==> config.mk <==
export PLATFORM = asap7
export DESIGN_NAME = c1126_seq_ctrl
export DESIGN_NICKNAME = d
export VERILOG_FILES = /design/src/rtl/c1126_seq_ctrl.sv
export SDC_FILE = /design/constraint.sdc
export NUM_CORES = 1
export LEC_CHECK = 0
export ABC_AREA = 1
export BUFFER_PORTS_ARGS = -buffer_cell BUFx2_ASAP7_75t_R
export CORE_ASPECT_RATIO = 1.25
export CORE_MARGIN = 0.75
export CORE_UTILIZATION = 50
export CORNER = BC
export CTS_BUF_LIST = BUFx4_ASAP7_75t_R BUFx8_ASAP7_75t_R BUFx16f_ASAP7_75t_R
export DETAILED_ROUTE_END_ITERATION = 8
export GPL_ROUTABILITY_DRIVEN = 0
export PLACE_DENSITY = 0.8
export SETUP_SLACK_MARGIN = 30.0
export SLEW_MARGIN = 0
export SYNTH_ARGS = -nofsm -noshare
export SYNTH_HDL_FRONTEND = slang
export SYNTH_SLANG_ARGS = --single-unit
==> constraint.sdc <==
# times in ps, capacitances in fF
create_clock -name clk -period 440 [get_ports clk]
set_input_delay 88 -clock clk [delete_from_list [all_inputs] [get_ports clk]]
set_output_delay 88 -clock clk [all_outputs]
set_load 2 [all_outputs]
==> src/rtl/c1126_seq_ctrl.sv <==
// c1126_seq_ctrl: run controller for the c1126 core.
// Holds a 3-bit vector table, pulses the core reset, plays one vector per
// clock, captures each O0..O2 response after the core latency, then pulses done.
// Optional feature macro: C1126_SEQ_MISR_EN (8-bit response MISR on sig).
// Handshake: start is a single-cycle request honoured only in IDLE; busy is
// high from the first cycle after an accepted start through the final
// cap_valid cycle; done is a one-cycle pulse after that, with busy low.
module c1126_seq_ctrl #(
    parameter int DEPTH   = 16,
    parameter int AW      = 4,
    parameter int RST_CYC = 2,
    parameter int CAP_LAT = 1
) (
    input  logic          clk,
    input  logic          rst,
    input  logic          cfg_we,
    input  logic [AW-1:0] cfg_addr,
    input  logic [2:0]    cfg_data,
    input  logic [AW:0]   len,
    input  logic          start,
    output logic          busy,
    output logic          done,
    output logic          dut_rst,
    output logic [2:0]    dut_in,
    input  logic [2:0]    dut_out,
    output logic          cap_valid,
    output logic [AW-1:0] cap_idx,
    output logic [2:0]    cap_data,
    output logic [7:0]    sig,
    output logic [2:0]    dbg_state_o
);

    localparam logic [2:0] S_IDLE  = 3'd0;
    localparam logic [2:0] S_RSTP  = 3'd1;
    localparam logic [2:0] S_RUN   = 3'd2;
    localparam logic [2:0] S_DRAIN = 3'd3;
    localparam logic [2:0] S_DONE  = 3'd4;

    localparam int          RW      = (RST_CYC > 1) ? $clog2(RST_CYC) : 1;
    localparam logic [AW:0] DEPTH_L = (AW + 1)'(DEPTH);
    localparam logic [AW:0] ONE_N   = (AW + 1)'(1);

    logic [2:0]    state_q, state_d;
    logic [RW-1:0] rcnt_q, rcnt_d;
    logic [AW:0]   k_q, k_d;
    logic [AW:0]   n_q, n_d;
    logic          busy_q, busy_d;
    logic          done_q, done_d;
    logic          dut_rst_q, dut_rst_d;
    logic [2:0]    dut_in_q, dut_in_d;
    logic          drv_v_q, drv_v_d;
    logic [AW-1:0] drv_idx_q, drv_idx_d;
    logic          tbl_we;
    logic [AW:0]   n_clamp;

    logic [2:0]    tbl_q [DEPTH];
    logic          pv_q [CAP_LAT];
    logic [AW-1:0] pidx_q [CAP_LAT];
    logic          cap_valid_q;
    logic [AW-1:0] cap_idx_q;
    logic [2:0]    cap_data_q;

    assign n_clamp = (len > DEPTH_L) ? DEPTH_L : len;

    // Sequencing FSM: next state, drive vector, drive-valid tag and busy/done.
    always_comb begin
        state_d   = state_q;
        rcnt_d    = rcnt_q;
        k_d       = k_q;
        n_d       = n_q;
        busy_d    = busy_q;
        done_d    = 1'b0;
        dut_rst_d = 1'b0;
        dut_in_d  = 3'b000;
        drv_v_d   = 1'b0;
        drv_idx_d = '0;
        tbl_we    = 1'b0;
        case (state_q)
            S_IDLE: begin
                tbl_we = cfg_we;
                if (start) begin
                    n_d = n_clamp;
                    if (n_clamp == '0) begin
                        // Empty run: skip straight to the done pulse.
                        state_d = S_DONE;
                        done_d  = 1'b1;
                    end else begin
                        state_d   = S_RSTP;
                        busy_d    = 1'b1;
                        dut_rst_d = 1'b1;
                        rcnt_d    = '0;
                    end
                end
            end
            S_RSTP: begin
                if (rcnt_q == RW'(RST_CYC - 1)) begin
                    state_d   = S_RUN;
                    dut_in_d  = tbl_q[0];
                    drv_v_d   = 1'b1;
                    drv_idx_d = '0;
                    k_d       = ONE_N;
                end else begin
                    rcnt_d    = rcnt_q + 1'b1;
                    dut_rst_d = 1'b1;
                end
            end
            S_RUN: begin
                if (k_q == n_q) begin
                    state_d = S_DRAIN;
                end else begin
                    dut_in_d  = tbl_q[k_q[AW-1:0]];
                    drv_v_d   = 1'b1;
                    drv_idx_d = k_q[AW-1:0];
                    k_d       = k_q + ONE_N;
                end
            end
            S_DRAIN: begin
                if (cap_valid_q && ({1'b0, cap_idx_q} == n_q - ONE_N)) begin
                    state_d = S_DONE;
                    done_d  = 1'b1;
                    busy_d  = 1'b0;
                end
            end
            S_DONE: begin
                state_d = S_IDLE;
            end
            default: begin
                state_d = S_IDLE;
                busy_d  = 1'b0;
            end
        endcase
    end

    // Control registers; reset holds the core in reset and aborts any run.
    always_ff @(posedge clk or posedge rst) begin
        if (rst) begin
            state_q   <= S_IDLE;
            rcnt_q    <= '0;
            k_q       <= '0;
            n_q       <= '0;
            busy_q    <= 1'b0;
            done_q    <= 1'b0;
            dut_rst_q <= 1'b1;
            dut_in_q  <= 3'b000;
            drv_v_q   <= 1'b0;
            drv_idx_q <= '0;
        end else begin
            state_q   <= state_d;
            rcnt_q    <= rcnt_d;
            k_q       <= k_d;
            n_q       <= n_d;
            busy_q    <= busy_d;
            done_q    <= done_d;
            dut_rst_q <= dut_rst_d;
            dut_in_q  <= dut_in_d;
            drv_v_q   <= drv_v_d;
            drv_idx_q <= drv_idx_d;
        end
    end

    // Vector table: written only while idle, cleared by reset.
    always_ff @(posedge clk or posedge rst) begin
        if (rst) begin
            for (int i = 0; i < DEPTH; i++) tbl_q[i] <= 3'b000;
        end else if (tbl_we) begin
            tbl_q[cfg_addr] <= cfg_data;
        end
    end

    // Latency pipe: the drive tag reaches the last stage in the cycle the
    // core response for that vector is valid, which is then sampled.
    always_ff @(posedge clk or posedge rst) begin
        if (rst) begin
            for (int i = 0; i < CAP_LAT; i++) begin
                pv_q[i]   <= 1'b0;
                pidx_q[i] <= '0;
            end
            cap_valid_q <= 1'b0;
            cap_idx_q   <= '0;
            cap_data_q  <= 3'b000;
        end else begin
            pv_q[0]   <= drv_v_q;
            pidx_q[0] <= drv_idx_q;
            for (int i = 1; i < CAP_LAT; i++) begin
                pv_q[i]   <= pv_q[i-1];
                pidx_q[i] <= pidx_q[i-1];
            end
            cap_valid_q <= pv_q[CAP_LAT-1];
            if (pv_q[CAP_LAT-1]) begin
                cap_idx_q  <= pidx_q[CAP_LAT-1];
                cap_data_q <= dut_out;
            end
        end
    end

`ifdef C1126_SEQ_MISR_EN
    logic [7:0] sig_q, sig_d;

    // One MISR step, polynomial x^8+x^6+x^5+x^4+1, response folded into [2:0].
    function automatic logic [7:0] misr_step(input logic [7:0] s, input logic [2:0] d);
        misr_step = {s[6:0], 1'b0} ^ (s[7] ? 8'h71 : 8'h00) ^ {5'b00000, d};
    endfunction

    // Signature next value: cleared on an accepted start, stepped per capture.
    always_comb begin
        sig_d = sig_q;
        if (cap_valid_q) sig_d = misr_step(sig_q, cap_data_q);
        if (state_q == S_IDLE && start) sig_d = 8'h00;
    end

    // Signature register.
    always_ff @(posedge clk or posedge rst) begin
        if (rst) sig_q <= 8'h00;
        else     sig_q <= sig_d;
    end

    assign sig = sig_q;
`else
    assign sig = 8'h00;
`endif

    assign busy        = busy_q;
    assign done        = done_q;
    assign dut_rst     = dut_rst_q;
    assign dut_in      = dut_in_q;
    assign cap_valid   = cap_valid_q;
    assign cap_idx     = cap_idx_q;
    assign cap_data    = cap_data_q;
    assign dbg_state_o = state_q;

endmodule
==> results of run 1 <==
logic make-up (layout without fill, tap and decap cells):
family	Yosys count	in the layout	synth area share, %
compound gates	145	145	21.1
simple gates	142	142	20.7
flops	86	86	48.8
buf+inv	79	105	7.09
xor+xnor	9	9	2.23
other cells	2	94	0.131
power breakdown:
part           total (mW)  internal [mW]  leakage (nW)  switching [mW]
Clock               0.174         0.0710          1.21           0.103
Combinational       0.691          0.341          21.6           0.350
Sequential          0.612          0.471          9.97           0.141
cells in the mapped netlist (all sizes together):
cell type  count  share of area (%)
AND2           7                1.0
AND3          30                4.8
AO21          99                 13
AO22           4               0.79
AO221          4               0.87
AOI21         12                2.1
BUF           27                3.6
DFFASRHQN     86                 49
INV           52                3.5
NAND2         19                2.7
NAND3          6                1.4
NOR2          76                 10
OA21          10                1.5
OAI21         15                2.6
OAI22          1               0.22
OR4            1               0.15
OR5            3               0.52
TIEHI          1              0.065
TIELO          1              0.065
XNOR2          5                1.3
XOR2           4               0.96
final timing paths:
path	end	from
hold reg to reg	pidx_q[1]	drv_idx_q[1]
hold / removal	pidx_q[1]	drv_idx_q[1]
setup / recovery	dut_in[1]	k_q[0]
max in group asynchronous	tbl_q[36]	rst
min in group asynchronous	cap_idx[1]	rst
setup reg to reg	dut_in[1]	k_q[0]
metal layers:
layer  routed length (um)  vias to the layer above
M7                      0                        -
M6                      0                        0
M5                     33                        0
M4                     84                       33
M3                    693                      234
M2                    415                     2433
M1                      -                     1644
per-stage QoR:
step	area (um2)	worst slack, ps
after CTS	75.6	202
after floorplan	70.9	126
after detailed placement	74.0	205
final	75.6	199
after global placement	74.0	212
after global routing	75.6	190
final cells by class:
| class | instances | area, um2 | share of cell area (%) |
|---|---|---|---|
| sequential | 86 | 32.6 | 43.1 |
| multi-input combinational | 296 | 29.4 | 38.9 |
| clock buffer | 11 | 1.20 | 1.58 |
| inverter | 52 | 2.38 | 3.14 |
| timing repair buffer | 37 | 2.73 | 3.61 |
| clock inverter | 5 | 0.408 | 0.540 |
| tap | 94 | 2.74 | 3.63 |
| tie | 94 | 4.11 | 5.44 |
critical path: cells and delay by family (launching register included):
| family | cells | cell delay (ps) |
|---|---|---|
| compound gates | 5 | 82 |
| buf+inv | 2 | 86 |
| flops | 1 | 42 |
| simple gates | 1 | 10 |
flip-flops by register name (all words and copies together) (netlist names), 3 cells and up:
name         flops
cap_data         3
cap_idx          4
dbg_state_o      3
drv_idx_q        4
dut_in           3
k_q              5
n_q              5
pidx_q           4
tbl_q           48
==> key figures, run 1 <==
Status
  • Outcome: complete, no violations

Route
  • Vias after detailed routing: roughly 4300
  • Vias per cell: 6.44
  • DRC Markers: 0
  • Initial DRC Count: 96
  • DRT antenna net count: 0
  • DR WL/cell: ~1.8 um
  • Total wire length: 1.23 mm
  • DRT Pass-1 Iters: 4

Placement
  • Hpwl dp: 922 um
  • Port bufs: 35
  • DP Cell Count: 659

Power and ir drop
  • Max VDD drop: around 0.0057 V
  • Ratio of total power to cell area: 19500 mW/mm2
  • Leak: ~33 nW
  • Pwr Total: approximately 1.5 mW

Floorplan
  • Die X: ~12 um
  • Core ar.: between 100 and 150 um2
  • Die area: 171 um2
  • Initial Util: approximately half
  • I/O pin total: 44
  • Die H: between 10 and 15 um
  • Row count: 47

CTS
  • Clock Latency Late Sink: between 40 and 50 ps
  • TritonCTS buffer count: 9
  • H-tree Lvls: 3
  • Count of hold buffers inserted by post-cts repair: 0
  • Post-CTS setup buffers: 0
  • CTS Buffer Depth: 2
  • Clock root cell: BUFx4
  • Post-CTS Resized: 0
  • Clk slew on worst S/H paths: 20 ps
  • CTS tree: done
  • Clk sinks: 86

Critical path
  • Top cell by count, worst path: AO21x1
  • Reg2Reg Setup Slack: ~200 ps
  • Worst-path maximum fanout: 27
  • Critical path type: reg -> reg
  • Worst R2R Path Depth: 8
  • Crit. End Element: flop
  • CP max stage delay: between 50 and 60 ps
  • WP data arrival: approximately 280 ps
  • Crit-path cells: BUFx3, INVx1, AO21x1, AO21x1, AO21x1, NAND2x1, OAI21x1, OAI21x1
  • WP data required: around 470 ps
  • Startpoint types: flop
  • Worst path slowest cell: INVx1

STA
  • Worst clock skew: between 3 and 4 ps
  • Setup violators final: 0
  • Fin. max-slew vios: 0
  • Final hold violation count: 0
  • Relative slew slack: 60.2%
  • Crit path time final: between 200 and 250 ps
  • Setup TNS Final: 0 ps
  • Final period utilization: a little over half
  • RSZ-0062 raised after global routing: false
  • Worst-Margin Slew: 127 ps
  • Peak Freq: slightly above 4 GHz
  • Hold WS: around 31 ps

Finish
  • Nets@finish: just under 600
  • Most common cell after layout, fill and taps aside: AO21x1
  • Ant diodes: 0
  • Final core occ: around 58%
  • # fillers: ~690
  • Layout area overhead: 13.1%
  • Layout cell share with drive strength beyond 1: between 10% and 20%
  • Commonest cells after routing, fill and taps aside: AO21x1 (99), DFFASRHQNx1 (86), TIEHIx1 (86), NOR2x1 (74), INVx1 (46)
  • Non-filler instance count after layout: between 600 and 700

Yosys
  • Syn Inst Count: approximately 460
  • Register bit total from synthesis: 86
  • Netlist cell types: 32
  • Sequential cell area fraction in the yosys report: 48.8%
  • Synth warnings: 1
  • Cell Area, Synth: approximately 67 um2
  • Mean post-synth cell area: between 0.1 and 0.15 um2

Global routing
  • Vias in the first global route: ~4100
  • M3 usage: around a fifth
  • Largest net degree at the start of global routing: 57
  • M2 Use GR: around a fifth
  • GRT Total Usage: a little under a tenth
  • Most used routing layer: M3
  • GRT M4 Usage: under 10%
  • First-pass GRT wire length: 1.96 mm
  • Total congestion overflow: 0

Worst hold path
  • Worst hold path class: reg -> reg
  • Hold path depth: 1

Job
  • Max-cap check violation count: 0
Power figures use the tool's default switching activity.
==> run 2, diff against run 1 <==
- clock period: 440 -> 229 ps (I/O delays scaled with it)
==> key figures, run 2 (same netlist as run 1, synthesis figures left out) <==
CTS
  • TritonCTS buffer count: 9
  • Clk slew on worst S/H paths: 18 ps
  • CTS Buffer Depth: 2
  • CTS tree: done
  • Count of hold buffers inserted by post-cts repair: 0
  • Clock root cell: BUFx4
  • Clock Latency Late Sink: roughly 48 ps
  • H-tree Lvls: 3
  • Clk sinks: 86

Placement
  • Hpwl dp: 925 um
  • DP Cell Count: 670
  • Port bufs: 35
  • DP Area: between 70 and 80 um2
  • Pre-CTS WS: between 20 and 25 ps

Critical path
  • Critical path type: reg -> reg
  • WP data required: around 260 ps
  • Worst R2R Path Depth: 7
  • Worst path slowest cell: DFFASRHQNx1
  • Reg2Reg Setup Slack: between 30 and 40 ps
  • Worst reg2reg startpoint: dbg_state_o[1]
  • Crit-path cells: INVx2, AND3x1, NAND2x2, NAND2x2, INVx3, OA21x2, NOR2x2
  • Worst setup startpoint: dbg_state_o[1]
  • Startpoint types: flop
  • Crit. End Element: flop
  • Worst-path maximum fanout: 8
  • FF-to-FF End: k_q[1]
  • CP endpoint: k_q[1]
  • CP max stage delay: about 52 ps
  • Top cell by count, worst path: NAND2x2
  • WP data arrival: approximately 230 ps

Finish
  • Most common cell after layout, fill and taps aside: AO21x1
  • Max reg flops: between 40 and 50
  • Non-filler instance count after layout: 698
  • Final core occ: 59.6%
  • Layout area overhead: 16.7%
  • Non-Filler Cell Area, Final: between 70 and 80 um2
  • Top reg by flops: tbl_q
  • Commonest cells after routing, fill and taps aside: AO21x1 (99), DFFASRHQNx1 (86), TIEHIx1 (86), NOR2x1 (74), INVx1 (46)
  • Regs by FF count: tbl_q x48, k_q x5, n_q x5
  • Layout cell share with drive strength beyond 1: a little over a fifth
  • Nets@finish: 618
  • Ant diodes: 0

Power and ir drop
  • Ratio of total power to cell area: between 30000 and 40000 mW/mm2
  • Pwr Total: just under 3 mW
  • Leak: roughly 35 nW
  • Max VDD drop: around 0.011 V

Route
  • Initial DRC Count: 93
  • Vias after detailed routing: between 4000 and 5000
  • DRT antenna net count: 0
  • DRT Pass-1 Iters: 6
  • Vias per cell: 6.39
  • Total wire length: about 1.2 mm
  • DRC Markers: 0
  • DR WL/cell: roughly 1.8 um

STA
  • Setup TNS Final: 0 ps
  • Crit path time final: slightly below 200 ps
  • Peak Freq: about 5 GHz
  • Final hold violation count: 0
  • RSZ-0062 raised after global routing: true
  • Hold WS: ~9.3 ps
  • Relative slew slack: 66.9%
  • Final period utilization: 85.4%
  • Worst-Margin Slew: around 110 ps
  • Setup ws final: 33.4 ps
  • Fin. max-slew vios: 0
  • Worst clock skew: between 3 and 4 ps
  • Setup violators final: 0

Global routing
  • Most used routing layer: M3
  • First-pass GRT wire length: 2.01 mm
  • GRT Total Usage: slightly above 9%
  • GRT M4 Usage: ~1.9%
  • Total congestion overflow: 0
  • M2 Use GR: 19.1%
  • M3 usage: between 20% and 30%
  • Vias in the first global route: approximately 4300
  • Largest net degree at the start of global routing: 31

Floorplan
  • Initial Util: 51.1%
  • Die X: around 12 um
  • Die area: 171 um2
  • Die H: approximately 14 um
  • Row count: 47
  • I/O pin total: 44
  • Core ar.: ~130 um2

Job
  • Max-cap check violation count: 0

Status
  • Outcome: complete, no violations

Worst hold path
  • Worst hold path class: in -> reg
==> run 2: cell types whose count changed in the layout (fill, tap and decap cells not counted), sizes merged <==
cell	previous run	this run
BUF	48	72
INV	57	56
==> run 2: worst min-delay path by stage <==
stage,startpoint,endpoint,slack [ps],cells after the start
final,dut_out[2],cap_data[2],9,2
after global routing,dut_out[2],cap_data[2],7,2
after detailed placement,drv_idx_q[0],pidx_q[0],31,1
after floorplan,drv_idx_q[0],pidx_q[0],31,1
after CTS,dut_out[2],cap_data[2],8,2
after global placement,drv_idx_q[0],pidx_q[0],31,1
==> run 2: repair_timing <==
action	CTS	global route
pin swaps	1	10
gates resized for setup	3	10
setup endpoints to repair	54	46
hold endpoints to repair	0	0
setup buffers	6	6
==> run 2: metal layers <==
metal	vias to the layer above	routed length [um]
M5	0	41
M6	0	0
M2	2468	388
M4	41	119
M1	1691	-
M3	261	689
M7	-	0
==> run 2: final cells by class <==
cell class	instances	area, um2
flip-flops and latches	86	32.6
fillers	667	52.9
clock inverters	4	0.262
repair buffers	60	4.88
tie cells	94	4.11
clock buffers	12	1.30
well taps	94	2.74
multi-input cells	296	29.7
inverters	52	2.38
==> run 2: critical path, delay by kind of cell (launching register included) <==
| kind | cells | cell delay, ps |
|---|---|---|
| buffers and inverters | 2 | 25 |
| AO/OA/AOI/OAI | 1 | 19 |
| flip-flops | 1 | 52 |
| AND/OR/NAND/NOR | 4 | 83 |
==> run 2: power by group <==
group	total [mW]	internal, mW	leakage [nW]	switching (mW)
combinational	1.48	0.725	24.3	0.757
sequential	1.11	0.906	9.97	0.202
clock	0.325	0.141	1.15	0.184
total	2.92	1.77	35.5	1.14
==> run 3, diff against run 2 <==
- CAP_MARGIN: default -> 20
- CORE_UTILIZATION: 50 -> 36
- PLACE_DENSITY: 0.8 -> 0.65
==> key figures, run 3 (same netlist as run 1, synthesis figures left out) <==
Global routing
  • Largest net degree at the start of global routing: 37
  • GRT M4 Usage: under 10%
  • Most used routing layer: M2
  • M2 Use GR: 15.5%
  • Vias in the first global route: about 4100
  • First-pass GRT wire length: between 2 and 2.5 mm
  • GRT Total Usage: around 7%
  • M3 usage: between 10 and 15%
  • Total congestion overflow: 0

Finish
  • Layout area overhead: 16.8%
  • Regs by FF count: tbl_q x48, k_q x5, n_q x5
  • Layout cell share with drive strength beyond 1: 20.8%
  • Top reg by flops: tbl_q
  • Nets@finish: ~610
  • Non-Filler Cell Area, Final: roughly 80 um2
  • Non-filler instance count after layout: between 700 and 800
  • Max reg flops: 48
  • Most common cell after layout, fill and taps aside: AO21x1
  • Ant diodes: 0
  • Commonest cells after routing, fill and taps aside: AO21x1 (99), DFFASRHQNx1 (86), TIEHIx1 (86), NOR2x1 (73), INVx1 (46)

CTS
  • H-tree Lvls: 3
  • Clk sinks: between 80 and 90
  • TritonCTS buffer count: 9
  • Count of hold buffers inserted by post-cts repair: 0
  • Clock root cell: BUFx4
  • Clock Latency Late Sink: around 48 ps
  • CTS Buffer Depth: 2
  • Clk slew on worst S/H paths: approximately 18 ps
  • CTS tree: done

Floorplan
  • Row count: 56
  • Die X: 13.7 um
  • Core ar.: roughly 180 um2
  • Initial Util: 36.4%
  • Die H: 16.7 um
  • Die area: roughly 230 um2
  • I/O pin total: 44

Route
  • DRT Pass-1 Iters: 4
  • DRT antenna net count: 0
  • Vias per cell: 6.11
  • DRC Markers: 0
  • Vias after detailed routing: 4324
  • DR WL/cell: about 1.8 um
  • Total wire length: ~1.3 mm
  • Initial DRC Count: between 100 and 150

Power and ir drop
  • Leak: 35.2 nW
  • Max VDD drop: around 0.0075 V
  • Ratio of total power to cell area: roughly 37000 mW/mm2
  • Pwr Total: 2.89 mW

Critical path
  • WP data arrival: approximately 230 ps
  • WP data required: about 260 ps
  • Worst R2R Path Depth: 8
  • Worst-path maximum fanout: 6
  • Reg2Reg Setup Slack: 36 ps
  • Worst reg2reg startpoint: dbg_state_o[0]
  • Crit. End Element: flop
  • Worst setup startpoint: dbg_state_o[0]
  • FF-to-FF End: k_q[1]
  • CP endpoint: k_q[1]
  • Startpoint types: flop
  • Critical path type: reg -> reg

Placement
  • DP Area: between 70 and 80 um2
  • DP Cell Count: approximately 680
  • Port bufs: 35
  • Hpwl dp: roughly 900 um

STA
  • Setup violators final: 0
  • Final hold violation count: 0
  • Relative slew slack: a little over two thirds
  • Hold WS: around 9.4 ps
  • Worst-Margin Slew: 97.1 ps
  • Worst clock skew: 3.46 ps
  • Crit path time final: ~190 ps
  • Peak Freq: just over 5 GHz
  • RSZ-0062 raised after global routing: false
  • Setup TNS Final: 0 ps
  • Fin. max-slew vios: 0
  • Final period utilization: about 84%

Worst hold path
  • Worst hold path class: in -> reg

Status
  • Outcome: complete, no violations

Job
  • Max-cap check violation count: 0
[run 3: worst min path at each step]
stage / slack [ps] / cells past startpoint / startpoint / endpoint
floorplan: 31 / 1 / drv_idx_q[0] / pidx_q[0]
global placement: 31 / 1 / drv_idx_q[1] / pidx_q[1]
detailed placement: 32 / 1 / drv_idx_q[2] / pidx_q[2]
CTS: 7 / 2 / dut_out[2] / cap_data[2]
global route: 5 / 2 / dut_out[2] / cap_data[2]
finish: 9 / 2 / dut_out[2] / cap_data[2]
[run 3: layout make-up]
| type | count | area (um2) |
|---|---|---|
| repair buffers | 55 | 4.62 |
| inverters | 52 | 2.38 |
| tie cells | 94 | 4.11 |
| multi-input cells | 296 | 29.8 |
| clock buffers | 11 | 1.20 |
| well taps | 112 | 3.27 |
| clock inverters | 2 | 0.131 |
| flip-flops and latches | 86 | 32.6 |
| fillers | 898 | 106 |
[run 3: stage by stage]
step | util, % | worst slack, ps
2_1_floorplan | - | 39.8
3_3_place_gp | 40.9 | 24.2
3_5_place_dp | 40.9 | 22.5
4_1_cts | 42.0 | 30.5
5_1_grt | 42.5 | 30.4
6_report | 42.5 | 36.4
[run 3: metal layers]
metal,share of wire (%),routed length (um)
M7,0,0
M6,0,0
M5,3.2,40
M4,6.5,82
M3,53,666
M2,38,475
[run 3: power by group]
| group | internal, mW | leakage, nW | switching (mW) | total [mW] |
|---|---|---|---|---|
| logic | 0.726 | 24.3 | 0.752 | 1.48 |
| clock network | 0.127 | 0.995 | 0.178 | 0.305 |
| registers | 0.906 | 9.97 | 0.200 | 1.11 |
[run 3: worst max-delay path, stage by stage, from the launching register on]
cell and delay, ps:
DFFASRHQNx1 53, INVx2 15, AND3x2 28, AND2x2 16, INVx1 13, NAND2x2 19
INVx3 7, OA21x2 20, NOR2x2 7
[run 3: timing repair]
item	CTS	global route
pin swaps	1	4
setup endpoints to repair	52	61
resized for setup	8	6
setup buffers	5	6
